### src/rtl/render_pkg.sv
`default_nettype none
// ============================================================================
// Package  : render_pkg
// Summary  : Shared renderer constants, coordinate widths, sink FSM states.
// Revision : 1.0
// ============================================================================
package render_pkg;

  localparam int SCREEN_X_DEF = 640;
  localparam int SCREEN_Y_DEF = 480;
  localparam int COLW         = 3;

  // Coordinate width used by every renderer so packed busses line up.
  function automatic int coord_w(input int extent);
    return $clog2(extent) + 1;
  endfunction

  localparam int PIX_XW = coord_w(SCREEN_X_DEF);
  localparam int PIX_YW = coord_w(SCREEN_Y_DEF);

  typedef enum logic [1:0] {
    S_IDLE   = 2'd0,
    S_GRANT  = 2'd1,
    S_STREAM = 2'd2
  } state_t;

  typedef struct packed {
    logic [PIX_XW-1:0] x;
    logic [PIX_YW-1:0] y;
    logic [COLW-1:0]   col;
  } pixel_t;

endpackage
`default_nettype wire

### src/rtl/render_pixel_if.sv
`default_nettype none
// ============================================================================
// Interface : render_pixel_if
// Summary   : Packed multi-client pixel stream bus between renderers and sink.
// Revision  : 1.0
// ============================================================================
interface render_pixel_if
  import render_pkg::*;
#(
  parameter int NUM_CLIENTS = 3,
  parameter int XW          = 11,
  parameter int YW          = 10
) ();

  logic [NUM_CLIENTS-1:0]      req;
  logic [NUM_CLIENTS-1:0]      valid;
  logic [NUM_CLIENTS-1:0]      last;
  logic [NUM_CLIENTS*XW-1:0]   x;
  logic [NUM_CLIENTS*YW-1:0]   y;
  logic [NUM_CLIENTS*COLW-1:0] col;
  logic [NUM_CLIENTS-1:0]      grant;
  logic [NUM_CLIENTS-1:0]      ready;
  logic [NUM_CLIENTS-1:0]      done;

  modport master (output req, valid, last, x, y, col, input grant, ready, done);
  modport slave  (input req, valid, last, x, y, col, output grant, ready, done);

endinterface
`default_nettype wire

### src/rtl/render_pixel_fifo.sv
`default_nettype none
// ============================================================================
// Module   : render_pixel_fifo
// Summary  : Synchronous power-of-two FIFO with occupancy count.
// Revision : 1.0
// ============================================================================
module render_pixel_fifo #(
  parameter int WIDTH = 24,
  parameter int DEPTH = 8
) (
  input  wire logic                   clk,
  input  wire logic                   resetn,
  input  wire logic                   push,
  input  wire logic [WIDTH-1:0]       din,
  input  wire logic                   pop,
  output logic      [WIDTH-1:0]       dout,
  output logic                        full,
  output logic                        empty,
  output logic      [$clog2(DEPTH):0] level
);

  localparam int AW = $clog2(DEPTH);
  localparam logic [AW:0] FULL_LVL = (AW+1)'(DEPTH);

  logic [WIDTH-1:0] r_mem [DEPTH];
  logic [AW-1:0]    r_wptr;
  logic [AW-1:0]    r_rptr;
  logic [AW:0]      r_count;
  logic             w_push;
  logic             w_pop;

  assign empty  = (r_count == '0);
  assign full   = (r_count == FULL_LVL);
  assign level  = r_count;
  assign dout   = r_mem[r_rptr];
  assign w_pop  = pop && !empty;
  assign w_push = push && (!full || w_pop);

  always_ff @(posedge clk or negedge resetn) begin
    if (!resetn) begin
      r_wptr  <= '0;
      r_rptr  <= '0;
      r_count <= '0;
    end else begin
      if (w_push) r_wptr <= r_wptr + 1'b1;
      if (w_pop)  r_rptr <= r_rptr + 1'b1;
      case ({w_push, w_pop})
        2'b10:   r_count <= r_count + 1'b1;
        2'b01:   r_count <= r_count - 1'b1;
        default: r_count <= r_count;
      endcase
    end
  end

  always_ff @(posedge clk) begin
    if (w_push) r_mem[r_wptr] <= din;
  end

endmodule
`default_nettype wire

### src/rtl/render_pixel_sink.sv
`default_nettype none
// ============================================================================
// Module   : render_pixel_sink
// Summary  : Round-robin pixel arbiter + FIFO feeding the VGA plot port.
//            Define RENDER_CLIP_EN to drop off-screen pixels before the FIFO.
// Revision : 1.0
// ============================================================================
module render_pixel_sink
  import render_pkg::*;
#(
  parameter  int SCREEN_X    = 640,
  parameter  int SCREEN_Y    = 480,
  parameter  int NUM_CLIENTS = 3,
  parameter  int FIFO_DEPTH  = 8,
  localparam int XW          = coord_w(SCREEN_X),
  localparam int YW          = coord_w(SCREEN_Y),
  localparam int LW          = $clog2(FIFO_DEPTH) + 1
) (
  input  wire logic          clk,
  input  wire logic          resetn,
  render_pixel_if.slave      cli,
  input  wire logic          vga_stall,
  output logic [XW-1:0]      vga_x,
  output logic [YW-1:0]      vga_y,
  output logic [COLW-1:0]    vga_colour,
  output logic               vga_plot,
  output logic [LW-1:0]      fifo_level
);

  localparam int IW = (NUM_CLIENTS > 1) ? $clog2(NUM_CLIENTS) : 1;
  localparam int PW = XW + YW + COLW;

  function automatic logic [IW-1:0] rr_pick(input logic [NUM_CLIENTS-1:0] req,
                                            input logic [IW-1:0]          ptr);
    logic [IW-1:0] pick;
    int            idx;
    pick = ptr;
    // Walk backwards so the requester closest to the pointer wins last.
    for (int i = NUM_CLIENTS - 1; i >= 0; i--) begin
      idx = (int'(ptr) + i) % NUM_CLIENTS;
      if (req[idx]) pick = IW'(idx);
    end
    return pick;
  endfunction

  logic [1:0]             r_rst_sync;
  logic                   w_rst_n;
  state_t                 r_state;
  logic [NUM_CLIENTS-1:0] r_grant;
  logic [NUM_CLIENTS-1:0] r_done;
  logic [IW-1:0]          r_gidx;
  logic [IW-1:0]          r_ptr;
  logic [IW-1:0]          w_pick;
  logic [XW-1:0]          w_sel_x;
  logic [YW-1:0]          w_sel_y;
  logic [COLW-1:0]        w_sel_col;
  logic                   w_accept;
  logic                   w_accept_last;
  logic                   w_push;
  logic                   w_pop;
  logic                   w_full;
  logic                   w_empty;
  logic [PW-1:0]          w_dout;

  always_ff @(posedge clk or negedge resetn) begin
    if (!resetn) r_rst_sync <= 2'b00;
    else         r_rst_sync <= {r_rst_sync[0], 1'b1};
  end
  assign w_rst_n = r_rst_sync[1];

  assign w_pick        = rr_pick(cli.req, r_ptr);
  assign cli.grant     = r_grant;
  assign cli.done      = r_done;
  assign cli.ready     = (r_state == S_STREAM && !w_full) ? r_grant : '0;
  assign w_accept      = |(cli.valid & cli.ready);
  assign w_accept_last = |(cli.valid & cli.last & cli.ready);
  assign w_sel_x       = cli.x[r_gidx*XW +: XW];
  assign w_sel_y       = cli.y[r_gidx*YW +: YW];
  assign w_sel_col     = cli.col[r_gidx*COLW +: COLW];
  assign w_pop         = !w_empty && !vga_stall;

`ifdef RENDER_CLIP_EN
  assign w_push = w_accept && (w_sel_x < XW'(SCREEN_X)) && (w_sel_y < YW'(SCREEN_Y));
`else
  assign w_push = w_accept;
`endif

  always_ff @(posedge clk or negedge w_rst_n) begin
    if (!w_rst_n) begin
      r_state <= S_IDLE;
      r_grant <= '0;
      r_done  <= '0;
      r_gidx  <= '0;
      r_ptr   <= '0;
    end else begin
      r_done <= '0;
      case (r_state)
        S_IDLE: begin
          if (|cli.req) r_state <= S_GRANT;
        end
        S_GRANT: begin
          if (|cli.req) begin
            r_gidx  <= w_pick;
            r_grant <= NUM_CLIENTS'(1) << w_pick;
            r_state <= S_STREAM;
          end else begin
            r_state <= S_IDLE;
          end
        end
        S_STREAM: begin
          if (w_accept_last) begin
            r_done  <= r_grant;
            r_grant <= '0;
            r_ptr   <= (r_gidx == IW'(NUM_CLIENTS - 1)) ? '0 : r_gidx + 1'b1;
            r_state <= S_IDLE;
          end
        end
        default: r_state <= S_IDLE;
      endcase
    end
  end

  render_pixel_fifo #(
    .WIDTH (PW),
    .DEPTH (FIFO_DEPTH)
  ) u_fifo (
    .clk    (clk),
    .resetn (w_rst_n),
    .push   (w_push),
    .din    ({w_sel_x, w_sel_y, w_sel_col}),
    .pop    (w_pop),
    .dout   (w_dout),
    .full   (w_full),
    .empty  (w_empty),
    .level  (fifo_level)
  );

  always_ff @(posedge clk or negedge w_rst_n) begin
    if (!w_rst_n) begin
      vga_plot   <= 1'b0;
      vga_x      <= '0;
      vga_y      <= '0;
      vga_colour <= '0;
    end else begin
      vga_plot <= w_pop;
      if (w_pop) begin
        vga_x      <= w_dout[PW-1 -: XW];
        vga_y      <= w_dout[COLW +: YW];
        vga_colour <= w_dout[COLW-1:0];
      end
    end
  end

endmodule
`default_nettype wire

### src/flat_wrapper.sv
// flat-port wrapper written by rule: the top's interface ports become plain ports
module render_pixel_sink_flat import render_pkg::*;
#(
  parameter  int SCREEN_X    = 640,
  parameter  int SCREEN_Y    = 480,
  parameter  int NUM_CLIENTS = 3,
  parameter  int FIFO_DEPTH  = 8,
  localparam int XW          = coord_w(SCREEN_X),
  localparam int YW          = coord_w(SCREEN_Y),
  localparam int LW          = $clog2(FIFO_DEPTH) + 1
)
  (clk, resetn, vga_stall, vga_x, vga_y, vga_colour, vga_plot, fifo_level, cli_req, cli_valid, cli_last, cli_x, cli_y, cli_col, cli_grant, cli_ready, cli_done);
  render_pixel_if #(.NUM_CLIENTS(NUM_CLIENTS), .XW((PIX_XW)), .YW((PIX_YW))) cli_i ();
  input  wire logic clk;
  input  wire logic resetn;
  input  wire logic vga_stall;
  output logic [XW-1:0] vga_x;
  output logic [YW-1:0] vga_y;
  output logic [COLW-1:0] vga_colour;
  output logic vga_plot;
  output logic [LW-1:0] fifo_level;
  input wire logic [$bits(cli_i.req)-1:0] cli_req;
  input wire logic [$bits(cli_i.valid)-1:0] cli_valid;
  input wire logic [$bits(cli_i.last)-1:0] cli_last;
  input wire logic [$bits(cli_i.x)-1:0] cli_x;
  input wire logic [$bits(cli_i.y)-1:0] cli_y;
  input wire logic [$bits(cli_i.col)-1:0] cli_col;
  output wire logic [$bits(cli_i.grant)-1:0] cli_grant;
  output wire logic [$bits(cli_i.ready)-1:0] cli_ready;
  output wire logic [$bits(cli_i.done)-1:0] cli_done;
  assign cli_i.req = cli_req;
  assign cli_i.valid = cli_valid;
  assign cli_i.last = cli_last;
  assign cli_i.x = cli_x;
  assign cli_i.y = cli_y;
  assign cli_i.col = cli_col;
  assign cli_grant = cli_i.grant;
  assign cli_ready = cli_i.ready;
  assign cli_done = cli_i.done;
  render_pixel_sink #(.SCREEN_X(SCREEN_X), .SCREEN_Y(SCREEN_Y), .NUM_CLIENTS(NUM_CLIENTS), .FIFO_DEPTH(FIFO_DEPTH)) u_core (.clk(clk), .resetn(resetn), .cli(cli_i), .vga_stall(vga_stall), .vga_x(vga_x), .vga_y(vga_y), .vga_colour(vga_colour), .vga_plot(vga_plot), .fifo_level(fifo_level));
endmodule
### config.mk
export PLATFORM = ihp-sg13g2
export DESIGN_NAME = render_pixel_sink_flat
export DESIGN_NICKNAME = d
export VERILOG_FILES = /design/src/rtl/render_pkg.sv /design/src/rtl/render_pixel_if.sv /design/src/rtl/render_pixel_fifo.sv /design/src/rtl/render_pixel_sink.sv /design/src/flat_wrapper.sv
export SDC_FILE = /design/constraint.sdc
export NUM_CORES = 1
export LEC_CHECK = 0
export BUFFER_PORTS_ARGS = -buffer_cell sg13g2_buf_2
export CAP_MARGIN = 15
export CORE_ASPECT_RATIO = 0.6
export CORE_MARGIN = 20
export CORE_UTILIZATION = 59
export CTS_CLUSTER_SIZE = 6
export DETAILED_ROUTE_END_ITERATION = 7
export PLACE_DENSITY = 0.86
export SYNTH_ARGS = -nofsm -noshare
export SYNTH_HDL_FRONTEND = slang
export SYNTH_SLANG_ARGS = --single-unit
### constraint.sdc
create_clock -name clk -period 1.4 [get_ports clk]
set_input_delay 0.35 -clock clk [delete_from_list [all_inputs] [get_ports clk]]
set_output_delay 0.35 -clock clk [all_outputs]
set_load 0.02 [all_outputs]
# Word level (Yosys, flattened, before mapping)
# Memories as Yosys holds them, arrays and structs flattened. A register that Yosys moved wholly into a read port is not among the register bits.
# Cells that the tools add are included.
# totals
regBits	25
inputBits	84
elab_cells	89
n_memories	1
output_inout_bits	38
mem_bits_rw	192
# mem_list
name	words	word_bits	rd	rd_clocked_by_memory_dff	write_ports	line	source
u_core.u_fifo.r_mem	8	24	1	1	1	render_pixel_fifo.sv:25	logic [WIDTH-1:0] r_mem [DEPTH];
# classes
add_sub_neg	7
shift	4
reduce_logical	20
mul	3
bitwise	3
div_mod_pow	3
magnitude_cmp	3
n_mux	26
eq_ne	9
# ops
operator	n
$lt A32 B4 Y1 const B	3
$mod A32 B3 Y32 const B	2
$shiftx A33 B7 Y11	1
$mod A3 B3 Y32 const B	1
$shiftx A30 B7 Y10	1
$mux W3	5
$mux W2	7
$and A3 B3 Y3	3
$reduce_or A3 Y1	3
$shiftx A9 B5 Y3	1
$mux W1	8
$pmux W4 S2	1
$add A3 B1 Y3 const B	2
$bmux W1 S2	3
$eq A2 B2 Y1 const B	3
$mul A2 B4 Y6 const B	1
$ne A2 B1 Y1 const B	3
$pmux W2 S3	1
$pmux W3 S2	1
$reduce_and A2 Y1	3
$mul A2 B3 Y5 const B	1
$add A4 B1 Y4 const B	1
$eq A2 B1 Y1 const B	2
$eq A4 B4 Y1 const B	1
13 further kinds	20

# Depth between registers and ports, before layout
# Gate-level depths: netlist (run 1).
# depth
depth_word	11
mapped_depth	9

# Modules after synthesis
# Synthesis (run 1) repeated with hierarchy kept, for this count alone.
# unflattened
hier_cells	834
area_unflattened_um2	21415.3
# by_module_without_submodules
module	seq_area_each_um2	n_inst	area_each_um2	cells_each
render_pixel_fifo	9895.7	1	17501.7	599
render_pixel_sink	1910.6	1	3913.6	235

# Worst setup path before layout (run 1)
# No wires, ideal clock.
# synth_path
path_kind	input -> register
startpoint	input cli_valid[1]
endpoint	memory u_core.u_fifo.r_mem[6][13]
cell_stages	8
t_required_ns	1.282
path_slack_ns	0.066
n_path_buf	4
setup_ns	0.118
arrival_ns	1.216
cell_sequence	a22oi_1 -> a221oi_1 -> buf_2 -> buf_8 -> nand3_1 -> buf_8 -> buf_16 -> mux2_1
# synth_via
elab_chain_len	5
# synth_rtl
element	line	source
start: declaration	flat_wrapper.sv:23	input wire logic [$bits(cli_i.valid)-1:0] cli_valid;
$and A3 B3 Y3	render_pixel_sink.sv:75	assign w_accept = |(cli.valid & cli.ready);
$reduce_or A3 Y1	render_pixel_sink.sv:75	
$logic_and A1 B1 Y1	render_pixel_fifo.sv:37	assign w_push = push && (!full || w_pop);
$mux W1	render_pixel_fifo.sv:56	if (w_push) r_mem[r_wptr] <= din;
$mux W1 (not written as such)	render_pixel_fifo.sv:56	
end: declaration	render_pixel_fifo.sv:25	
# No other way between the ends.

# Worst setup path after layout (run 1)
# layout_path
startpoint	register u_core.r_grant[1], in the netlist u_core.cli.grant[1]
endpoint	memory u_core.u_fifo.r_mem[0][6]
# layout_via
elab_chain_len	6
# layout_rtl
element	line	source
start: declaration	render_pixel_sink.sv:49	logic [NUM_CLIENTS-1:0] r_grant;
start signal: assignment	render_pixel_sink.sv:104	r_grant <= NUM_CLIENTS'(1) << w_pick;
$mux W3	render_pixel_sink.sv:74	assign cli.ready = (r_state == S_STREAM && !w_full) ? r_grant : '0;
$and A3 B3 Y3	render_pixel_sink.sv:75	
$reduce_or A3 Y1	render_pixel_sink.sv:75	
$logic_and A1 B1 Y1	render_pixel_fifo.sv:37	
$mux W1	render_pixel_fifo.sv:56	
$mux W1 (not written as such)	render_pixel_fifo.sv:56	
# No other way between the ends.

==> flow_summary.ini, run 1 <==
[route]
first_iter_violations = 514
dr_wl_metal4_mm = 3.19
drt_pass1_iterations = 4
wl_mm = 47.2
metal2Wirelength_mm = 25.1
drc_errors = 0
ant_nets = 0
wl_metal3_mm = 18.9
avgViaCountPerCell = 6.33
route.vias.total = 8450
routedWlPerCell_um = 35.4

[timing]
drv_fanout = 0
finalSetupViolCount = 104
worst_slack_ns = -0.0619
max_freq_ghz = 0.684
skew_ns = 0.00856
relSlewSlack_pct = 79.0
finalHoldViolCount = 0
period_share_pct = 104
finalMaxSlewViolations = 0
finalCriticalPeriod_ns = 1.46
rsz0062_at_grt = yes
hold-worst-slack_ns = 0.191
tightestPinTransition_ns = 0.525

[placed_design]
place.gp.congestion = 0.496
io_buffers = 121
dpl.hpwl_mm = 29.6
place_inst = 1247

[yosys]
synth_common_cells = dfrbpq_1, mux2_1, a21oi_1
yosys-mux-area-fraction_pct = 25.4
syn_area_per_cell_um2 = 23.9
synth_top_area_share_pct = 55.5
netlist_instances = 888
synth.area.top_cells = dfrbpq_1, mux2_1, mux4_1
synth_comb_area_leader = multiplexers
synth_seq_area_share_pct = 55.5
post-synth-top-count-cell = dfrbpq_1
yosys_warnings = 1
ys_types = 30
synth_top_area_cell = dfrbpq_1
synthSimpleGateAreaFrac_pct = 6.53
ys_seq_elements = 241
synth-compound-area-share_pct = 5.34
syn_area_um2 = 21300
synth-xor-area-share_pct = 0.478
synth_ff_type = dfrbpq_1

[power_and_ir_drop]
power_switching_share_pct = 24.9
pwr-share-seq_pct = 46.6
p_comb_share_pct = 28.3
pwr_density_cell_nw_per_um2 = 1150
clkPwrFrac_pct = 25.2
total_power_w = 0.0311
leakagePower_nw = 772
internal_power_w = 0.0234
ir_drop_mv = 14.0
switchingPower_w = 0.00775

[worst_setup_path]
cp_slowest_stage_delay_ns = 0.23
ff2ff_setup_slack_ns = -0.06
critical_path_class = reg2reg
startpoint = u_core.cli.grant[1]
worst-r2r-cell-count = 8
critical_path_required_ns = 1.59
reg2reg_to = u_core.u_fifo.r_mem[0][6]
startpoint_type = flip-flop
path_cells = a22oi_1, a221oi_1, buf_2, buf_2, nand3b_1, buf_8, buf_2, mux2_1
critical-path-top-delay-family = buffers and inverters
r2r_start = u_core.cli.grant[1]
end_kind = flip-flop
cp_slowest_cell = a221oi_1
path_max_fanout = 5
arrival_ns = 1.65
cpMostUsedCell = buf_2
timing.critical_path.buf_inv = 4

[finish]
drive_gt1_share_pct = 20.2
area_delta_synth_final_pct = 27.2
final_nets = 1411
fillCellCount = 1178
instances_no_fill = 1334
antenna_cells = 0

[floorplanning]
num_rows = 38
die_h_um = 187
core-area_um2 = 35200
start_util_pct = 60.5
die_area_um2 = 53300
tap_cells = 0
ioPinCount = 122
die_w_um = 285

[clocking]
tritoncts = built
clkTransAtPathRegs_ns = 0.03
cts_root_buffer = buf_8
clock_latency_ns = 0.31
ctsLongestPathBuffers = 3
cts_num_sinks = 241
cts_hold_buf = 0
cts.htree.levels = 3
numCtsBuffers = 50

[run_status]
status = finished with violations
violations = negative setup slack

[run]
cap_viol_max_count = 0

[worst_hold_path]
hold_class = reg2reg
holdPathEnd = u_core.r_rst_sync[1]
hold_depth = 0
hp-start = u_core.r_rst_sync[0]

[global_routing]
grt_usage_pct = 10.5
antenna_found_initial = 0
grt_pass1_vias = 8488
grt_pass1_wl_mm = 64.5
grt_max_degree = 9
overflow = 0
[worst max-delay path by stage]
| stage | to | depth (start not counted) | slack, ns |
|---|---|---|---|
| floorplan | u_core.u_fifo.r_mem[6][13] | 8 | 0.07 |
| global placement | u_core.u_fifo.r_mem[2][20] | 8 | -0.14 |
| detailed placement | u_core.u_fifo.r_mem[3][22] | 8 | -0.19 |
| CTS | cli_ready[1] | 5 | -0.002 |
| global route | u_core.u_fifo.r_mem[0][6] | 8 | -0.14 |
| finish | u_core.u_fifo.r_mem[0][6] | 8 | -0.06 |
[metal layers]
layer	GRT usage, %	share of wire, %	up-vias
Metal1	-	-	4090
Metal2	26.3	53	3986
Metal3	16.4	40	374
Metal4	0.654	6.8	0
Metal5	0	0	-
[final cells by class]
type	count	area, um2	area share (%)
clock buffers	57	2390	8.83
clock inverters	2	16.3	0.0604
inverters	10	54.4	0.201
multi-input cells	536	8030	29.7
flip-flops and latches	241	11800	43.7
tie cells	193	1400	5.18
repair buffers	295	3350	12.4
[registers in the layout (all words and copies together), names as in the netlist, 2 cells and up]
name,flops
u_core.r_ptr,2
u_core.cli.done,3
u_core.cli.grant,3
u_core.vga_x,11
u_core.r_rst_sync,2
u_core.r_gidx,2
u_core.u_fifo.level,4
u_core.u_fifo.r_mem,192
u_core.vga_y,10
u_core.u_fifo.r_wptr,3
u_core.vga_colour,3
u_core.r_state,2
u_core.u_fifo.r_rptr,3
[cells in the final DEF, fill, tap and decap left out, types with 3 or more instances in the layout]
cell and n:
a21oi_1 81, a221oi_1 3, a22oi_1 3, and2_1 10
buf_1 90, buf_16 54, buf_2 149, buf_4 12
buf_8 47, dfrbpq_1 237, dfrbpq_2 4, inv_1 11
mux2_1 197, mux4_1 48, nand2_1 34, nand3_1 12
nand3b_1 4, nand4_1 4, nor2_1 32, nor2b_1 56
nor3_1 3, o21ai_1 32, tiehi 193, xnor2_1 5
[power groups by stage]
| stage | sequential, W | combinational (W) | clock [W] |
|---|---|---|---|
| 3_5_place_dp | 0.0144 | 0.00801 | 0 |
| 3_3_place_gp | 0.0143 | 0.00779 | 0 |
| 2_1_floorplan | 0.0141 | 0.00597 | 0 |
| 4_1_cts | 0.0144 | 0.00824 | 0.00777 |
| 6_report | 0.0145 | 0.00880 | 0.00783 |
| 5_1_grt | 0.0147 | 0.00938 | 0.00807 |
[cells by family after synthesis]
logic type / count (synthesis)
buffers and inverters: 110
DFF: 241
muxes: 245
other: 1
AOI/OAI and AO/OA: 122
and+or+nand+nor: 162
xor gates and xnor gates: 7
[timing repair]
| action | in CTS | in global routing |
|---|---|---|
| pin swaps | 2 | 11 |
| setup buffers | 4 | 27 |
| resized for setup | 3 | 29 |
| setup endpoints to repair | 29 | 163 |
[metrics by stage]
| step | setup WS (ns) | instance area, um2 | setup TNS [ns] | util [%] |
|---|---|---|---|---|
| 6_report | -0.0619 | 27100 | -2.47 | 76.9 |
| 5_1_grt | -0.142 | 27100 | -11.37 | 76.9 |
| 4_1_cts | -0.00158 | 26600 | -0.00158 | 75.7 |
| 3_5_place_dp | -0.192 | 24200 | -22.24 | 68.7 |
| 2_1_floorplan | 0.0663 | 22700 | 0 | - |
| 3_3_place_gp | -0.144 | 24200 | -14.25 | 68.7 |
No activity file was read; power rests on OpenSTA's default activity.
==> run 2: changes to the inputs <==
CORE_UTILIZATION = 45   (was 59)
PLACE_DENSITY = 0.72   (was 0.86)
clock period = 1.3 ns   (was 1.4 ns; I/O delays follow)
==> run 2 against run 1 <==
Effect of this change:
- the run now ends clean
- worst setup slack gained 0.065 ns
- worst hold slack is essentially flat
- non-clock buffer count shrank 9
- die area grew 25%
- utilization shrank 16 points
- sequential share of layout area shrank 1.1 points
- critical path depth is the same
- clock skew is essentially flat
- critical path type unchanged
- sequential power grew 6%
==> flow_summary.ini, run 2 (same netlist as run 1, synthesis figures left out) <==
[worst_setup_path]
path_max_fanout = 8
critical_path_class = reg2reg
arrival_ns = 1.44
critical_path_required_ns = 1.45
end_kind = flip-flop
startpoint_type = flip-flop

[run]
cap_viol_max_count = 0

[floorplanning]
die_area_um2 = 66800
core-area_um2 = 45600
tap_cells = 0
ioPinCount = 122
die_h_um = 208
start_util_pct = 46.7
num_rows = 43
die_w_um = 321

[route]
first_iter_violations = 214
drt_pass1_iterations = 4
wl_mm = 39.0
ant_nets = 0
route.vias.total = 7374
routedWlPerCell_um = 29.5
drc_errors = 0
avgViaCountPerCell = 5.57

[power_and_ir_drop]
leakagePower_nw = 1370
pwr_density_cell_nw_per_um2 = 1230
ir_drop_mv = 21.4

[finish]
largestRegisters = u_core.u_fifo.r_mem (192), u_core.vga_x (11), u_core.vga_y (10)
multi_input_area_um2 = 8040
final_common_cell = dfrbpq_1
drive_gt1_share_pct = 22.7
antenna_cells = 0
regArea_um2 = 11800
largest_register = u_core.u_fifo.r_mem
layout_common_cells = dfrbpq_1, mux2_1, tiehi, buf_2, a21oi_1
largest_register_ffs = 192
instances_no_fill = 1325
area_delta_synth_final_pct = 30.5
final_nets = 1402
fillCellCount = 2129

[clocking]
cts.htree.levels = 3
clkTransAtPathRegs_ns = 0.02
cts_root_buffer = buf_16
clock_latency_ns = 0.27
cts_num_sinks = 241
ctsLongestPathBuffers = 3
numCtsBuffers = 50
tritoncts = built
cts_hold_buf = 0

[timing]
finalSetupViolCount = 0
relSlewSlack_pct = 88.5
skew_ns = 0.00811
period_share_pct = 99.8
finalHoldViolCount = 0
worst_slack_ns = 0.00324
finalCriticalPeriod_ns = 1.30
drv_fanout = 0
tightestPinTransition_ns = 0.289
max_freq_ghz = 0.771
rsz0062_at_grt = yes
finalMaxSlewViolations = 0

[placed_design]
io_buffers = 121
pre_cts_slack_ns = -0.166
place.gp.congestion = 0.508
place_inst = 1255
dpl.hpwl_mm = 29.7

[global_routing]
overflow = 0
grt_pass1_vias = 8377
grt_pass1_wl_mm = 60.0
antenna_found_initial = 0
grt_usage_pct = 7.76
grt_max_degree = 9

[run_status]
status = completed

[worst_hold_path]
hold_class = reg2reg
[run 2: timing repair]
| item | 4_1_cts | 5_1_grt |
|---|---|---|
| pin swaps | 5 | 6 |
| hold endpoints to repair | 0 | 0 |
| setup buffers | 4 | 7 |
| endpoints found under the setup margin | 3 | 193 |
| gates resized for setup | 5 | 28 |
[run 2: area by class of cell]
class | count | share of cell area (%)
timing repair buffer | 286 | 13.8
multi-input combinational | 536 | 29.0
tie | 193 | 5.05
sequential | 241 | 42.6
inverter | 10 | 0.196
clock inverter | 2 | 0.0589
clock buffer | 57 | 9.32
[run 2: where the power goes]
part / internal (W) / switching (W)
Combinational: 0.00574 / 0.00408
Sequential: 0.0142 / 0.00118
Clock: 0.00636 / 0.00260
[run 2: final timing paths]
check                      slack [ns]  cells after the start                    endpoint                    from
max                             0.003                      8  u_core.u_fifo.r_mem[1][17]  u_core.u_fifo.level[1]
min                              0.19                      0        u_core.r_rst_sync[1]    u_core.r_rst_sync[0]
max reg2reg                     0.003                      8  u_core.u_fifo.r_mem[1][17]  u_core.u_fifo.level[1]
min reg2reg                      0.19                      0        u_core.r_rst_sync[1]    u_core.r_rst_sync[0]
max in group asynchronous        0.45                      2         u_core.cli.grant[0]    u_core.r_rst_sync[1]
min in group asynchronous        0.23                      1        u_core.r_rst_sync[0]                  resetn
[run 2: per-stage QoR]
step	utilization [%]	hold WS, ns	TNS (ns)	total power [W]	area (um2)
3_5_place_dp	54.3	0.184	-20.46	0.0251	24700
3_3_place_gp	54.3	0.184	-15.19	0.0249	24700
6_report	60.9	0.190	0	0.0342	27700
4_1_cts	60.1	0.191	-0.0245	0.0342	27400
2_1_floorplan	-	0.184	0	0.0216	22700
5_1_grt	60.9	0.197	-9.06	0.0356	27700
[run 2: worst max-delay path, stage by stage (launching register included)]
cell      delay [ns]
dfrbpq_2        0.18
nor3_2          0.05
buf_2           0.08
a221oi_1        0.15
buf_2           0.15
nand3_1         0.18
buf_2           0.15
buf_8           0.10
mux2_1          0.14
[run 2: metal layers]
layer / up-vias / wire length [um] / track usage [%]
Metal4: 0 / 279 / 0
Metal5: - / 0 / 0
Metal3: 34 / 18400 / 13.7
Metal1: 4064 / - / -
Metal2: 3276 / 20400 / 17.8
==> run 3: changes to the inputs <==
CELL_PAD_IN_SITES_DETAIL_PLACEMENT = 1   (was unset)
CELL_PAD_IN_SITES_GLOBAL_PLACEMENT = 1   (was unset)
PLACE_DENSITY = 0.82   (was 0.72)
==> run 3 against run 2 <==
Effect of this change:
- global-route usage grew 1.6 points
- final cell count is 0.38% higher
- the run now ends with negative setup slack unresolved
- register-to-register slack got worse by 0.14 ns
- worst hold slack gained 0.0032 ns
- worst setup slack lost 0.14 ns
- sequential power about the same
- final area up 1.1%
- critical path type unchanged
==> flow_summary.ini, run 3 (same netlist as run 1, synthesis figures left out) <==
[worst_setup_path]
startpoint_type = flip-flop
path_cells = a22oi_1, a221oi_1, buf_2, buf_2, nand3_1, buf_8, buf_16, mux2_1
arrival_ns = 1.57
cp_slowest_stage_delay_ns = 0.18
critical_path_required_ns = 1.44
end_kind = flip-flop
cp_slowest_cell = dfrbpq_1
critical_path_class = reg2reg
path_max_fanout = 8
cpMostUsedCell = buf_2

[clocking]
cts.htree.levels = 3
cts_hold_buf = 0
clock_latency_ns = 0.27
numCtsBuffers = 50
clkTransAtPathRegs_ns = 0.03
cts_num_sinks = 241
cts_root_buffer = buf_16
ctsLongestPathBuffers = 3
tritoncts = built

[route]
first_iter_violations = 504
avgViaCountPerCell = 6.49
drt_pass1_iterations = 4
routedWlPerCell_um = 40.9
drc_errors = 0
ant_nets = 0
wl_mm = 54.3
route.vias.total = 8638

[timing]
finalHoldViolCount = 0
max_freq_ghz = 0.698
hold-worst-slack_ns = 0.194
drv_fanout = 0
rsz0062_at_grt = yes
skew_ns = 0.00651
relSlewSlack_pct = 85.6
tightestPinTransition_ns = 0.361
finalMaxSlewViolations = 0
worst_slack_ns = -0.133
finalSetupViolCount = 165
period_share_pct = 110
finalCriticalPeriod_ns = 1.43
setup_tns_ns = -9.78

[power_and_ir_drop]
power_switching_share_pct = 25.4
p_comb_share_pct = 30.1
leakagePower_nw = 1220
pwr_density_cell_nw_per_um2 = 1260
internal_power_w = 0.0264
clkPwrFrac_pct = 25.9
pwr-share-seq_pct = 44.0
switchingPower_w = 0.00900
ir_drop_mv = 29.3

[finish]
final_common_cell = dfrbpq_1
final_nets = 1407
area_delta_synth_final_pct = 31.9
multi_input_area_um2 = 8050
regArea_um2 = 11800
fillCellCount = 2531
largest_register_ffs = 192
largestRegisters = u_core.u_fifo.r_mem (192), u_core.vga_x (11), u_core.vga_y (10)
antenna_cells = 0
layout_common_cells = dfrbpq_1, mux2_1, tiehi, buf_2, a21oi_1
largest_register = u_core.u_fifo.r_mem
instances_no_fill = 1330
drive_gt1_share_pct = 22.0

[global_routing]
grt_max_degree = 9
grt_pass1_vias = 8981
overflow = 0
antenna_found_initial = 0
grt_usage_pct = 9.32
grt_pass1_wl_mm = 70.8

[floorplanning]
die_w_um = 321
core-area_um2 = 45600
die_h_um = 208
start_util_pct = 46.7
die_area_um2 = 66800
tap_cells = 0
num_rows = 43
ioPinCount = 122

[run]
cap_viol_max_count = 0

[placed_design]
place_inst = 1254
io_buffers = 121
dpl.hpwl_mm = 31.9
pre_cts_slack_ns = -0.190
place.gp.congestion = 0.499

[run_status]
status = finished with violations
violations = negative setup slack

[worst_hold_path]
hold_class = reg2reg
-- run 3: changes by cell type in the layout (fill, tap and decap cells not counted), moves of 6 or more --
cell / delta
buf_2: -7
buf_4: -11
buf_16: +7
buf_8: +6
buf_1: +10
-- run 3: repair_timing --
item / in CTS / in global routing
setup buffers: 9 / 13
pin swaps: 0 / 5
resized for setup: 4 / 54
setup endpoints to repair: 10 / 201
-- run 3: worst max-delay path: cells and delay by family (launching register included) --
kind	cells	cell delay [ns]
and+or+nand+nor	1	0.13
buffers and inverters	4	0.51
DFF	1	0.18
muxes	1	0.18
AOI/OAI and AO/OA	2	0.28
-- run 3: area by class of cell --
type,instances,area share [%]
Inverter,10,0.194
Multi-Input combinational cell,536,28.7
Clock buffer,57,9.22
Sequential cell,241,42.1
Clock inverter,2,0.0582
Tie cell,193,4.99
Timing Repair Buffer,291,14.7
-- run 3: final timing paths --
kind,startpoint,endpoint,slack [ns],cells past startpoint
worst max-delay path,u_core.cli.grant[1],u_core.u_fifo.r_mem[6][7],-0.13,8
worst min-delay path,u_core.r_rst_sync[0],u_core.r_rst_sync[1],0.19,0
worst max register to register,u_core.cli.grant[1],u_core.u_fifo.r_mem[6][7],-0.13,8
worst min register to register,u_core.r_rst_sync[0],u_core.r_rst_sync[1],0.19,0
max in group asynchronous,u_core.r_rst_sync[1],u_core.vga_x[5],0.40,2
min in group asynchronous,resetn,u_core.r_rst_sync[0],0.23,1
-- run 3: layer usage --
| metal | routed length, um | vias up | global-route usage (%) |
|---|---|---|---|
| Metal5 | 3 | - | 0 |
| Metal4 | 1850 | 2 | 0.323 |
| Metal3 | 21800 | 242 | 14.5 |
| Metal2 | 30700 | 4326 | 23.6 |
| Metal1 | - | 4068 | - |
-- run 3: through the flow --
step                      instance area [um2]  utilization, %  total power, W
after floorplan                         22700               -          0.0216
after global placement                  24700            54.1          0.0250
after detailed placement                24700            54.1          0.0253
after CTS                               27300            60.0          0.0347
after global routing                    28000            61.6          0.0366
final                                   28000            61.6          0.0354
-- run 3: power groups by stage --
stage	logic (W)	clock network (W)	registers (W)
3_3_place_gp	0.00958	0	0.0154
2_1_floorplan	0.00642	0	0.0152
3_5_place_dp	0.00982	0	0.0155
6_report	0.0107	0.00919	0.0156
4_1_cts	0.0101	0.00909	0.0155
5_1_grt	0.0114	0.00946	0.0158
